[config.mk]
export PLATFORM = asap7
export DESIGN_NAME = sdpram_fifo_ctrl
export DESIGN_NICKNAME = d
export VERILOG_FILES = /design/src/rtl/sdpram_pkg.sv /design/src/rtl/sdpram_fifo_ptr.sv /design/src/rtl/sdpram_fifo_ctrl.sv
export SDC_FILE = /design/constraint.sdc
export NUM_CORES = 1
export LEC_CHECK = 0
export BUFFER_PORTS_ARGS = -buffer_cell BUFx2_ASAP7_75t_R
export CAP_MARGIN = 20
export CORE_MARGIN = 1.5
export CORE_UTILIZATION = 50
export CORNER = BC
export DETAILED_ROUTE_END_ITERATION = 10
export PLACE_DENSITY = 0.86
export SETUP_SLACK_MARGIN = 5.0
export SLEW_MARGIN = 20
export SYNTH_ARGS = -nofsm -noshare
export SYNTH_HDL_FRONTEND = slang
export SYNTH_SLANG_ARGS = --single-unit
[constraint.sdc]
# times in ps, capacitances in fF
create_clock -name clk -period 580 [get_ports clk]
set_clock_uncertainty 5 [all_clocks]
set_input_delay 116 -clock clk [delete_from_list [all_inputs] [get_ports clk]]
set_output_delay 116 -clock clk [all_outputs]
set_load 1 [all_outputs]
[src/rtl/sdpram_pkg.sv]
// Shared constants and types for the simple-dual-port-RAM FIFO controller.
// The default geometry is the same one that sdpram_if and simple_dual_port_ram use.
package sdpram_pkg;

  localparam int DEF_DATA_WIDTH = 8;
  localparam int DEF_ADDR_WIDTH = 4;
  localparam int DEF_MEM_DEPTH  = 16;

  typedef enum logic {
    EMPTY = 1'b0,
    VALID = 1'b1
  } out_state_e;

  // The occupancy count has to reach MEM_DEPTH+1 (a full RAM plus the presented word).
  function automatic int cnt_width(input int addr_w);
    return addr_w + 2;
  endfunction

endpackage

[src/rtl/sdpram_fifo_ptr.sv]
// Wrapping RAM address pointer. It advances by one on inc and wraps modulo 2**W.
module sdpram_fifo_ptr #(
  parameter int W = 4
) (
  input  logic         clk,
  input  logic         rst,
  input  logic         inc,
  output logic [W-1:0] ptr
);

  logic [W-1:0] ptr_d, ptr_q;

  always_comb begin
    // NOTE: assign the default before the conditional so that no path leaves ptr_d unassigned (that would infer a latch).
    ptr_d = ptr_q;
    if (inc) ptr_d = ptr_q + W'(1);
  end

  // NOTE: use non-blocking assignments only in clocked blocks, so every flop samples its pre-edge value.
  always_ff @(posedge clk) begin
    if (rst) ptr_q <= '0;
    else     ptr_q <= ptr_d;
  end

  assign ptr = ptr_q;

endmodule

[src/rtl/sdpram_fifo_ctrl.sv]
// FIFO controller placed in front of simple_dual_port_ram: it owns the pointers, the count and the output stage.
// Optional: define SDPRAM_FIFO_PEAK_EN to add the peak_count high-water-mark output.
module sdpram_fifo_ctrl
  import sdpram_pkg::*;
#(
  parameter int DATA_WIDTH = DEF_DATA_WIDTH,
  parameter int ADDR_WIDTH = DEF_ADDR_WIDTH,
  parameter int MEM_DEPTH  = DEF_MEM_DEPTH
) (
  input  logic                            clk,
  input  logic                            rst,
  input  logic                            s_valid,
  input  logic [DATA_WIDTH-1:0]           s_data,
  output logic                            s_ready,
  output logic                            m_valid,
  output logic [DATA_WIDTH-1:0]           m_data,
  input  logic                            m_ready,
  output logic [cnt_width(ADDR_WIDTH)-1:0] count,
  output logic                            ram_wena,
  output logic [ADDR_WIDTH-1:0]           ram_addra,
  output logic [DATA_WIDTH-1:0]           ram_dina,
  output logic                            ram_renb,
  output logic [ADDR_WIDTH-1:0]           ram_addrb,
`ifdef SDPRAM_FIFO_PEAK_EN
  output logic [cnt_width(ADDR_WIDTH)-1:0] peak_count,
`endif
  input  logic [DATA_WIDTH-1:0]           ram_doutb
);

  localparam int CW = cnt_width(ADDR_WIDTH);
  localparam logic [ADDR_WIDTH:0] FULL_CNT = (ADDR_WIDTH+1)'(MEM_DEPTH);

  if (MEM_DEPTH != 2**ADDR_WIDTH) begin : g_depth_check
    $fatal(1, "sdpram_fifo_ctrl: MEM_DEPTH must equal 2**ADDR_WIDTH");
  end

  logic                 wr_go, rd_go;
  logic [ADDR_WIDTH:0]  mem_cnt_d, mem_cnt_q;
  out_state_e           state_d, state_q;

  assign s_ready = (mem_cnt_q != FULL_CNT);
  assign wr_go   = s_valid & s_ready;
  assign rd_go   = (mem_cnt_q != '0) & ((state_q == EMPTY) | m_ready);

  sdpram_fifo_ptr #(.W(ADDR_WIDTH)) u_wr_ptr (
    .clk(clk), .rst(rst), .inc(wr_go), .ptr(ram_addra)
  );

  sdpram_fifo_ptr #(.W(ADDR_WIDTH)) u_rd_ptr (
    .clk(clk), .rst(rst), .inc(rd_go), .ptr(ram_addrb)
  );

  assign ram_wena = wr_go;
  assign ram_dina = s_data;
  assign ram_renb = rd_go;

  // The RAM's registered read port serves as the output register: doutb holds while renb is low.
  assign m_data  = ram_doutb;
  assign m_valid = (state_q == VALID);
  assign count   = CW'(mem_cnt_q) + CW'(m_valid);

  always_comb begin
    mem_cnt_d = mem_cnt_q;
    unique case ({wr_go, rd_go})
      2'b10:   mem_cnt_d = mem_cnt_q + (ADDR_WIDTH+1)'(1);
      2'b01:   mem_cnt_d = mem_cnt_q - (ADDR_WIDTH+1)'(1);
      default: mem_cnt_d = mem_cnt_q;
    endcase

    state_d = state_q;
    unique case (state_q)
      EMPTY:   if (rd_go) state_d = VALID;
      VALID:   if (m_ready && !rd_go) state_d = EMPTY;
      default: state_d = EMPTY;
    endcase
  end

  // NOTE: only the control state is reset; the RAM array keeps stale words, which the cleared pointers make unreachable.
  always_ff @(posedge clk) begin
    if (rst) begin
      mem_cnt_q <= '0;
      state_q   <= EMPTY;
    end else begin
      mem_cnt_q <= mem_cnt_d;
      state_q   <= state_d;
    end
  end

`ifdef SDPRAM_FIFO_PEAK_EN
  logic [CW-1:0] peak_d, peak_q;

  always_comb begin
    peak_d = peak_q;
    if (count > peak_q) peak_d = count;
  end

  always_ff @(posedge clk) begin
    if (rst) peak_q <= '0;
    else     peak_q <= peak_d;
  end

  assign peak_count = peak_q;
`endif

endmodule

=== Yosys cells after proc, flatten, opt, wreduce, memory -nomap -nowiden ===
Index checks and enable logic that the tools add are counted.

* Logic and storage cells: 24
* Output and inout bits: 34
* Flip-flop bits (word level): 14
* Bits of input ports: 20

* $add $sub $neg: 5
* Bitwise gates (word level): 4
* Equality and inequality tests: 3
* Muxes and demuxes: 4
* Reduce and logical (&&, ||, !) cells: 4

{| class="wikitable"
|+ Operators by type and width
! cell !! count
|-
| $pmux 5 s2 || 1
|-
| $add 4x1->4 const B || 2
|-
| $add 5x1->6 || 1
|-
| $add 5x1->5 const B || 1
|-
| $ne 5x5->1 const B || 1
|-
| $reduce_bool 5->1 || 1
|-
| $sub 5x1->5 const B || 1
|-
| $and 1x1->1 || 2
|-
| $eq 2x1->1 const B || 1
|-
| $eq 2x2->1 const B || 1
|-
| $mux 1 || 2
|-
| $pmux 1 s2 || 1
|-
| $reduce_bool 2->1 || 1
|-
| $logic_and 1x1->1 || 1
|-
| $logic_not 1->1 || 1
|-
| $not 1->1 || 1
|-
| $or 1x1->1 || 1
|}

=== Logic depth before layout (Yosys ltp) ===
Gate-level depths: netlist (run 1).

* Depth after elaboration: 7
* Mapped depth: 12
* Mapped depth without buffers: 11

=== Cells and area by module ===
From an unflattened synthesis (run 1), not the netlist that was laid out.

* Cells, all modules: 123
* Area total of the unflattened synthesis: 14.857 sq um

{| class="wikitable"
|+ By module, submodules not included
! module !! area an instance (sq um) !! cells each !! seq. area each (sq um) !! instances
|-
| sdpram_fifo_ctrl || 8.763 || 79 || 1.750 || 1
|-
| sdpram_fifo_ptr || 3.047 || 22 || 1.166 || 2
|}

=== Worst setup path before layout (run 1) ===
No wires, ideal clock.

* Path kind: in2reg
* Start point: in m_ready
* End point: reg mem_cnt_q[3]
* Path slack: 252.2 ps
* Required time: 560.1 ps
* Arrival time: 307.9 ps
* Stages on the path: 12
* Buffers on the path: 1
* Library setup time: 14.9 ps
* Path through: NOR2x1 -> AO21x1 -> BUFx6f -> INVx1 -> AND2x2 -> FAx1 -> INVx1 -> FAx1 -> INVx1 -> OA211x2 -> OR3x1 -> AOI21x1

* Cells in the longest elaborated chain, start to end: 4

{| class="wikitable"
|+ Ends and longest elaborated chain
! item !! line !! RTL
|-
| from (decl) || sdpram_fifo_ctrl.sv:17 || <nowiki>input logic m_ready,</nowiki>
|-
| $or 1x1->1 * || sdpram_fifo_ctrl.sv:43 || <nowiki>assign rd_go = (mem_cnt_q != '0) & ((state_q == EMPTY) | m_ready);</nowiki>
|-
| $and 1x1->1 * || sdpram_fifo_ctrl.sv:43 ||
|-
| via ram_renb || sdpram_fifo_ctrl.sv:22 || <nowiki>output logic ram_renb,</nowiki>
|-
| $eq 2x1->1 / $eq 2x2->1 (equally long branches) || sdpram_fifo_ctrl.sv:64 || <nowiki>unique case ({wr_go, rd_go})</nowiki>
|-
| $pmux 5 s2 / $reduce_bool 2->1 (equally long branches) || - ||
|-
| to (signal assigned) || sdpram_fifo_ctrl.sv:84 || <nowiki>mem_cnt_q <= mem_cnt_d;</nowiki>
|-
| to (decl) || sdpram_fifo_ctrl.sv:38 || <nowiki>logic [ADDR_WIDTH:0] mem_cnt_d, mem_cnt_q;</nowiki>
|}

Mark *: on every way through the listed nets, which the timed path passes. The rest lies on a longest branch.
A chain may end at the register's enable or synchronous reset.

=== Worst setup path in the final report (run 1) ===
* Start point: in m_ready
* End point: out ram_renb

* Cells in the longest elaborated chain, start to end: 2

{| class="wikitable"
|+ Ends and longest elaborated chain
! item !! line
|-
| $or 1x1->1 || sdpram_fifo_ctrl.sv:43
|-
| $and 1x1->1 || sdpram_fifo_ctrl.sv:43
|-
| to (decl) || sdpram_fifo_ctrl.sv:22
|}

No other way between the ends.

==> impl_metrics.yaml, run 1 <==
run_status:
  status: "finished, final reports clean"
place:
  post-place-ws_ps: 219
  portBuffers: 21
  placed_area_um2: 14.5
  hpwl_um: 183
  place_inst: 155
  gp_congestion: 0.494
layout:
  layoutNonFillerInstCount: 158
  drive_gt1_frac: 0.393
  final_core_util: 0.589
  final_nets: 146
  syn_to_final_growth_pct: 9.45
  fin_area_um2: 14.7
  antenna_cells: 0
sta:
  finalCriticalPeriod_ps: 330
  hold_violations: 0
  finalCritPeriodShare: 0.569
  slew_violations: 0
  timing.fmax_ghz: 3.03
  tns_ps: 0
  maxSlewHeadroom: 0.835
  finalSetupViolCount: 0
  layout_setup_ws_ps: 250
  hold_ws_ps: 43.7
  tightest_slew_ps: 52.7
  grt_setup_unrepaired: "no"
power:
  p_leak_nw: 9.14
  ir_worst_vdd_mv: 5.27
  power.density_nw_per_um2: 15000
  power.total_mw: 0.221
critical_path:
  r2r_setup_slack_ps: 268
  worstPathRequired_ps: 459
  critPathMaxFanout: 7
  startpoint: "m_ready"
  worst_setup_path_start_kind: "input port"
  r2r_cells: 11
  critPathKind: "in -> out"
  r2r-start: "mem_cnt_q[2]"
  arrival_ps: 209
  rr_endpoint: "mem_cnt_q[3]"
  crit_path_end_kind: "output pin"
  critical_path.endpoint: "ram_renb"
logic_synthesis:
  synth_ff_type: "DFFHQNx1"
  yosysSeqAreaShare: 0.304
  yosys.cell_count.top_type: "INVx1"
  syn_area_per_cell_um2: 0.115
  ys_top_cells_by_area: "DFFHQNx1, BUFx2, XNOR2x2"
  netlist-cell-type-count: 24
  async_flop_share: 0
  syn-cell-area_um2: 13.4
  yosysTopAreaCell: "DFFHQNx1"
  synth_fp_nets: 139
  yosysTopAreaCellShare: 0.304
  ys_top_cells_by_count: "INVx1, BUFx2, DFFHQNx1"
  yosys_warnings: 1
  syn_inst: 117
  yosys_register_bits: 14
grt:
  grt_pass1_wl_um: 361
  grt.m4_usage: 0.0281
  grt_overflow: 0
  grt_util_m2: 0.0753
  grt_start_max_net_pins: 11
  grt_use_total: 0.0427
  grt.m3_usage: 0.0848
  busiest_layer: "M3"
  grt_pass1_vias: 861
clocking:
  clkTransAtPathRegs_ps: 16
  cts_max_level: 1
  numCtsBuffers: 3
  cts_setup_buffers: 0
  cts_sinks: 14
  root_buffer: "BUFx2"
  hold_buffers: 0
  ctsLongestPathBuffers: 2
  clkLatencyLatePin_ps: 31
  cts_tree: "built"
  ctsResizeCount: 0
floorplanning:
  fp.dieH_um: 8.18
  ios: 54
  dieArea_um2: 66.9
  design.core.area_um2: 24.9
  fp.dieW_um: 8.18
  rows: 18
  start_util: 0.539
detailed_routing:
  wire_per_inst_um: 1.37
  dr_total_vias: 878
  drtIter0Drc: 27
  post-route-drc-count: 0
  drt-pass1-iter-count: 2
  ant_nets: 0
  viasPerCell: 5.56
  routed_wl_um: 217
hold_path:
  hold_path_class: "reg -> reg"
  min_from: "u_rd_ptr.ptr[2]"
flow_run:
  cap_viol_max_count: 0
critical path, stage by stage:
cell    delay [ps]
BUFx2           12
NOR2x1          10
AO21x1          34
INVx1           18
BUFx2           17
cell usage in the layout, fill, tap and decap left out, drive strengths merged:
cell type | netlist | layout
AND2 | 7 | 7
AND3 | 7 | 7
AND4 | 1 | 1
AO21 | 5 | 5
AOI21 | 2 | 2
AOI211 | 1 | 1
BUF | 19 | 24
DFFHQN | 14 | 14
FA | 2 | 2
INV | 22 | 22
NAND2 | 5 | 5
NOR2 | 5 | 5
OA211 | 3 | 3
OAI21 | 2 | 2
OAI22 | 1 | 1
OR2 | 3 | 3
OR3 | 6 | 6
OR4 | 2 | 2
XNOR2 | 9 | 9
XOR2 | 1 | 1
worst min-delay path by stage:
stage / cells after the start / endpoint
6_report: 2 / u_rd_ptr.ptr[2]
5_1_grt: 2 / u_rd_ptr.ptr[2]
4_1_cts: 2 / u_rd_ptr.ptr[2]
3_5_place_dp: 2 / u_rd_ptr.ptr[2]
3_3_place_gp: 2 / u_wr_ptr.ptr[2]
2_1_floorplan: 2 / u_rd_ptr.ptr[2]
metal layers:
metal	part of all wire	wire length, um
M2	0.36	79
M3	0.47	102
M4	0.10	22
M5	0.051	11
M6	0.0046	1
M7	0	0
area by class of cell:
cell class	instances	area, um2
Inverter	22	0.962
Timing Repair Buffer	21	1.53
Sequential cell	14	4.08
Fill cell	139	10.2
Clock buffer	3	0.219
Tap cell	36	1.05
Multi-Input combinational cell	62	6.85
flip-flops by register name, indices dropped and copies added, names as in the netlist:
| signal | cells |
|---|---|
| u_wr_ptr.ptr | 4 |
| mem_cnt_q | 5 |
| u_rd_ptr.ptr | 4 |
| m_valid | 1 |
kinds of logic after synthesis:
group           synth area share
compound gates             0.117
fa+ha+maj                 0.0304
flops                      0.304
xor+xnor                   0.122
simple gates               0.241
buf+inv                    0.186
where the power goes:
group / switching (mW) / internal, mW / leakage, nW
logic: 0.0642 / 0.0701 / 6.75
registers: 0.0132 / 0.0554 / 2.26
clock network: 0.0109 / 0.00702 / 0.130
No activity file was read; power rests on OpenSTA's default activity.
==> inputs of run 2 (changes only) <==
--- a/config.mk
+++ b/config.mk
@@ -5,13 +5,14 @@
 export SDC_FILE = /design/constraint.sdc
 export NUM_CORES = 1
 export LEC_CHECK = 0
+export ABC_AREA = 1
 export BUFFER_PORTS_ARGS = -buffer_cell BUFx2_ASAP7_75t_R
 export CAP_MARGIN = 20
 export CORE_MARGIN = 1.5
-export CORE_UTILIZATION = 50
+export CORE_UTILIZATION = 48
 export CORNER = BC
 export DETAILED_ROUTE_END_ITERATION = 10
-export PLACE_DENSITY = 0.86
+export PLACE_DENSITY = 0.81
 export SETUP_SLACK_MARGIN = 5.0
 export SLEW_MARGIN = 20
 export SYNTH_ARGS = -nofsm -noshare
==> constraint.sdc (replaced) <==
# times in ps, capacitances in fF
create_clock -name clk -period 310 [get_ports clk]
set_clock_uncertainty 5 [all_clocks]
set_input_delay 62 -clock clk [delete_from_list [all_inputs] [get_ports clk]]
set_output_delay 62 -clock clk [all_outputs]
set_load 1 [all_outputs]
==> impl_metrics.yaml, run 2 <==
power:
  pwr-share-clk: 0.091
  ir_worst_vdd_mv: 12.5
  power.total_mw: 0.504
  p_int_mw: 0.272
  power.switching_mw: 0.233
  comb_power_share: 0.641
  p_leak_nw: 10.2
  p_sw_frac: 0.461
  p_seq_frac: 0.268
  power.density_nw_per_um2: 29800
clocking:
  cts_tree: "built"
  clkTransAtPathRegs_ps: 21
  ctsLongestPathBuffers: 2
  hold_buffers: 0
  cts_max_level: 1
  cts_setup_buffers: 0
  clkLatencyLatePin_ps: 32
  root_buffer: "BUFx2"
  cts_sinks: 14
  ctsResizeCount: 0
  numCtsBuffers: 3
critical_path:
  crit_path_end_kind: "flop"
  path_cells: "NAND2x2, INVx1, NAND2x1, OAI21x1, NAND2x2, INVx1, FAx1, INVx1, FAx1, XOR2x2, AND3x1, NOR2x1, AOI21x1"
  worst_setup_path_start_kind: "flop"
  path_buf_inv: 3
  r2r_cells: 13
  cp_num_cells: 13
  critPathKind: "reg -> reg"
  arrival_ps: 305
  cpMostUsedCell: "INVx1"
  critPathMaxFanout: 4
  critPathSlowestCell: "DFFHQNx1"
  crit_family: "simple AND/OR/NAND/NOR gates"
  worstPathRequired_ps: 329
  slowest_delay_ps: 53
detailed_routing:
  drt-pass1-iter-count: 2
  ant_nets: 0
  drtIter0Drc: 39
  viasPerCell: 5.47
  dr_total_vias: 980
  routed_wl_um: 266
  post-route-drc-count: 0
  wire_per_inst_um: 1.49
sta:
  maxSlewHeadroom: 0.715
  finalCritPeriodShare: 0.921
  hold_ws_ps: 32.2
  slew_violations: 0
  tns_ps: 0
  finalCriticalPeriod_ps: 285
  tightest_slew_ps: 91.1
  timing.fmax_ghz: 3.50
  hold_violations: 0
  grt_setup_unrepaired: "no"
  finalSetupViolCount: 0
logic_synthesis:
  yosys_warnings: 1
  yosysSeqAreaShare: 0.274
  yosys.cell_count.top_type: "INVx1"
  yosysTopAreaCellShare: 0.274
  syn-cell-area_um2: 14.9
  async_flop_share: 0
  synth_ff_type: "DFFHQNx1"
  ys_top_cells_by_area: "DFFHQNx1, BUFx2, XOR2x2"
  syn_inst: 129
  yosys_register_bits: 14
  synth_fp_nets: 151
  yosysTopAreaCell: "DFFHQNx1"
  ys_top_cells_by_count: "INVx1, BUFx2, DFFHQNx1, NOR2x1"
  netlist-cell-type-count: 18
  syn_area_per_cell_um2: 0.115
place:
  hpwl_um: 223
  gp_congestion: 0.485
  portBuffers: 21
  place_inst: 175
grt:
  grt_util_m2: 0.0835
  busiest_layer: "M3"
  grt_overflow: 0
  grt.m3_usage: 0.0849
  grt_start_max_net_pins: 12
  grt_pass1_wl_um: 433
  grt.m4_usage: 0.0287
  grt_use_total: 0.0455
  grt_pass1_vias: 947
floorplanning:
  fp.dieH_um: 8.57
  start_util: 0.500
  rows: 20
  fp.dieW_um: 8.57
  ios: 54
  design.core.area_um2: 29.7
  dieArea_um2: 73.4
layout:
  antenna_cells: 0
  final_core_util: 0.569
  final_nets: 162
  final_cell_mix: "BUFx2, INVx1, NOR2x1, DFFHQNx1, OAI21x1"
  layoutNonFillerInstCount: 179
  largest-register: "mem_cnt_q"
  syn_to_final_growth_pct: 13.7
  drive_gt1_frac: 0.396
  final_common_cell: "BUFx2"
  largest_reg_flops: 5
run_status:
  status: "finished, final reports clean"
flow_run:
  cap_viol_max_count: 0
hold_path:
  hold_depth: 2
  hold_path_class: "in -> reg"
==> run 2: power groups by stage <==
stage,clock network (mW),registers (mW),logic [mW]
final,0.0458,0.135,0.323
after global routing,0.0481,0.138,0.338
after CTS,0.0455,0.136,0.328
after detailed placement,0,0.139,0.326
after global placement,0,0.138,0.322
after floorplan,0,0.128,0.277
==> run 2: area by class of cell <==
type,instances,area [um2]
Multi-Input combinational cell,76,8.62
Clock buffer,4,0.335
Sequential cell,14,4.08
Inverter,21,0.933
Fill cell,168,12.8
Tap cell,40,1.17
Timing Repair Buffer,24,1.79
==> run 2: layer usage <==
| layer | routed length (um) | share of wire | up-vias |
|---|---|---|---|
| M1 | - | - | 393 |
| M2 | 88 | 0.33 | 490 |
| M3 | 121 | 0.45 | 43 |
| M4 | 34 | 0.13 | 50 |
| M5 | 20 | 0.075 | 4 |
| M6 | 0 | 0 | 0 |
| M7 | 0 | 0 | - |
==> run 2: worst paths after layout <==
path	start	to	slack, ps
max	mem_cnt_q[0]	mem_cnt_q[3]	25
min	rst	mem_cnt_q[3]	32
max reg2reg	mem_cnt_q[0]	mem_cnt_q[3]	25
min reg2reg	u_rd_ptr.ptr[1]	u_rd_ptr.ptr[1]	40
==> run 2: cells by family after synthesis <==
kind of cell,synth area share
AND/OR/NAND/NOR,0.291
flip-flops,0.274
AO/OA/AOI/OAI,0.170
adder cells (fa/ha/maj),0.0274
XOR/XNOR,0.0862
buffers and inverters,0.151
==> run 2: stage by stage <==
| step | setup WS, ps | area, um2 |
|---|---|---|
| 6_report | 24.6 | 16.9 |
| 5_1_grt | 16.2 | 16.9 |
| 4_1_cts | 23.9 | 16.9 |
| 3_5_place_dp | 17.9 | 16.6 |
| 3_3_place_gp | 25.2 | 16.6 |
| 2_1_floorplan | 13.0 | 14.9 |
==> inputs of run 3 (changes only) <==
--- a/config.mk
+++ b/config.mk
@@ -7,7 +7,6 @@
 export LEC_CHECK = 0
 export ABC_AREA = 1
 export BUFFER_PORTS_ARGS = -buffer_cell BUFx2_ASAP7_75t_R
-export CAP_MARGIN = 20
 export CORE_MARGIN = 1.5
 export CORE_UTILIZATION = 48
 export CORNER = BC
@@ -17,4 +16,6 @@
 export SLEW_MARGIN = 20
 export SYNTH_ARGS = -nofsm -noshare
 export SYNTH_HDL_FRONTEND = slang
+export SYNTH_HIERARCHICAL = 1
+export SYNTH_MINIMUM_KEEP_SIZE = 0
 export SYNTH_SLANG_ARGS = --single-unit
==> impl_metrics.yaml, run 3 <==
sta:
  grt_setup_unrepaired: "no"
  finalCritPeriodShare: 0.864
  tns_ps: 0
  hold_violations: 0
  finalCriticalPeriod_ps: 268
  maxSlewHeadroom: 0.830
  timing.fmax_ghz: 3.73
  tightest_slew_ps: 54.2
  slew_violations: 0
  finalSetupViolCount: 0
logic_synthesis:
  syn_inst: 133
  yosys.cell_count.top_type: "INVx1"
  async_flop_share: 0
  yosysTopAreaCellShare: 0.265
  synth_ff_type: "DFFHQNx1"
  syn-cell-area_um2: 15.4
  ys_top_cells_by_area: "DFFHQNx1, NAND2x1, BUFx2"
  yosys_register_bits: 14
  synth_fp_nets: 155
  syn_area_per_cell_um2: 0.116
  yosys_warnings: 34
  netlist-cell-type-count: 21
  yosysSeqAreaShare: 0.265
  yosysTopAreaCell: "DFFHQNx1"
  ys_top_cells_by_count: "INVx1, NAND2x1, BUFx2, DFFHQNx1"
critical_path:
  r2r_setup_slack_ps: 42
  worstPathRequired_ps: 331
  critPathMaxFanout: 4
  critPathKind: "reg -> reg"
  critPathSlowestCell: "DFFHQNx1"
  crit_family: "simple AND/OR/NAND/NOR gates"
  cpMostUsedCell: "INVx1"
  crit_path_end_kind: "flop"
  path_buf_inv: 4
  path_cells: "NAND2x2, INVx1, NAND2x1, OAI21x1, NAND2x1, INVx1, FAx1, INVx1, FAx1, INVx1, OAI21x1, NAND2x1, AND2x2, NOR2x1"
  slowest_delay_ps: 53
  arrival_ps: 289
  worst_setup_path_start_kind: "flop"
grt:
  grt_pass1_wl_um: 401
  grt_overflow: 0
  grt_start_max_net_pins: 9
  grt_pass1_vias: 985
  grt_use_total: 0.0408
flow_run:
  cap_viol_max_count: 0
layout:
  largest-register: "mem_cnt_q"
  antenna_cells: 0
  final_core_util: 0.569
  drive_gt1_frac: 0.444
  syn_to_final_growth_pct: 12.1
  fill_cells: 141
  final_common_cell: "BUFx2"
  largest_reg_flops: 5
  seqCellArea_um2: 4.08
  multiInputGateArea_um2: 8.79
  final_nets: 165
  final_cell_mix: "BUFx2, INVx1, NAND2x1, DFFHQNx1"
place:
  hpwl_um: 207
  portBuffers: 21
  gp_congestion: 0.498
detailed_routing:
  drt-pass1-iter-count: 2
  post-route-drc-count: 0
  dr_total_vias: 956
  routed_wl_um: 235
  ant_nets: 0
  viasPerCell: 5.25
  wire_per_inst_um: 1.29
  drtIter0Drc: 18
floorplanning:
  fp.dieH_um: 8.66
  fp.dieW_um: 8.66
  start_util: 0.507
  design.core.area_um2: 30.3
  dieArea_um2: 75.0
  ios: 54
  rows: 20
run_status:
  status: "finished, final reports clean"
clocking:
  clkLatencyLatePin_ps: 32
  ctsResizeCount: 0
  cts_setup_buffers: 0
  root_buffer: "BUFx2"
  clkTransAtPathRegs_ps: 19
  numCtsBuffers: 3
  cts_tree: "built"
  cts_max_level: 1
  ctsLongestPathBuffers: 2
  hold_buffers: 0
  cts_sinks: 14
power:
  power.density_nw_per_um2: 27000
  p_leak_nw: 10.6
  ir_worst_vdd_mv: 10.3
hold_path:
  hold_path_class: "reg -> reg"
==> run 3: cell types whose count changed after synthesis, moves of 2 or more <==
| cell | delta |
|---|---|
| NAND2x1 | +7 |
| INVx4 | +2 |
| NAND2x2 | +2 |
| AND2x4 | +2 |
| INVx1 | -2 |
| OAI21x1 | -2 |
| INVx2 | +4 |
| XOR2x2 | -3 |
| AND3x2 | +2 |
| NOR2x2 | +2 |
| BUFx2 | -2 |
| AND3x1 | -2 |
| NOR2x1 | -6 |
==> run 3: cell type report <==
cell class,instances,area share
clock buffer,4,0.0194
inverter,25,0.0727
multi-input combinational,77,0.510
sequential,14,0.237
tap,40,0.0676
timing repair buffer,22,0.0938
==> run 3: report_power, final <==
group	total, mW	switching [mW]	internal, mW
logic	0.283	0.155	0.128
clock network	0.0439	0.0231	0.0208
registers	0.138	0.0340	0.104
==> run 3: logic make-up after synthesis <==
kind of cell             count (synthesis)  share of synthesized area
AND/OR/NAND/NOR                         52                      0.356
flip-flops                              14                      0.265
XOR/XNOR                                 6                     0.0635
AO/OA/AOI/OAI                           17                      0.125
adder cells (fa/ha/maj)                  2                     0.0265
buffers and inverters                   42                      0.163
==> run 3: through the flow <==
stage	power, mW	cell area (um2)	cells	hold WS (ps)	worst slack [ps]
global placement	0.423	16.9	178	42.6	43.5
CTS	0.469	17.2	182	43.8	41.3
global route	0.485	17.2	182	45.1	30.6
finish	0.465	17.2	182	43.3	42.1
detailed placement	0.426	16.9	178	43.7	37.5
floorplan	0.379	15.4	133	41.3	41.1
==> run 3: worst reg2reg max path, delay by kind of cell (launching register included) <==
kind | cells | stage delay [ps]
AND/OR/NAND/NOR | 6 | 79
buffers and inverters | 4 | 56
flip-flops | 1 | 53
adder cells (fa/ha/maj) | 2 | 47
AO/OA/AOI/OAI | 2 | 24
==> run 3: metal layers <==
metal	track usage	wire [um]
M2	0.0737	88
M3	0.0779	107
M4	0.0220	20
M5	0.0251	17
M6	0.00329	1
M7	0	0
==> run 3: worst paths after layout <==
path,startpoint,end,depth (start not counted)
worst min register to register,u_wr_ptr/ptr[3],u_wr_ptr/ptr[3],2
worst max register to register,mem_cnt_q[0],mem_cnt_q[3],14
worst max-delay path,mem_cnt_q[0],mem_cnt_q[3],14
worst min-delay path,u_wr_ptr/ptr[3],u_wr_ptr/ptr[3],2
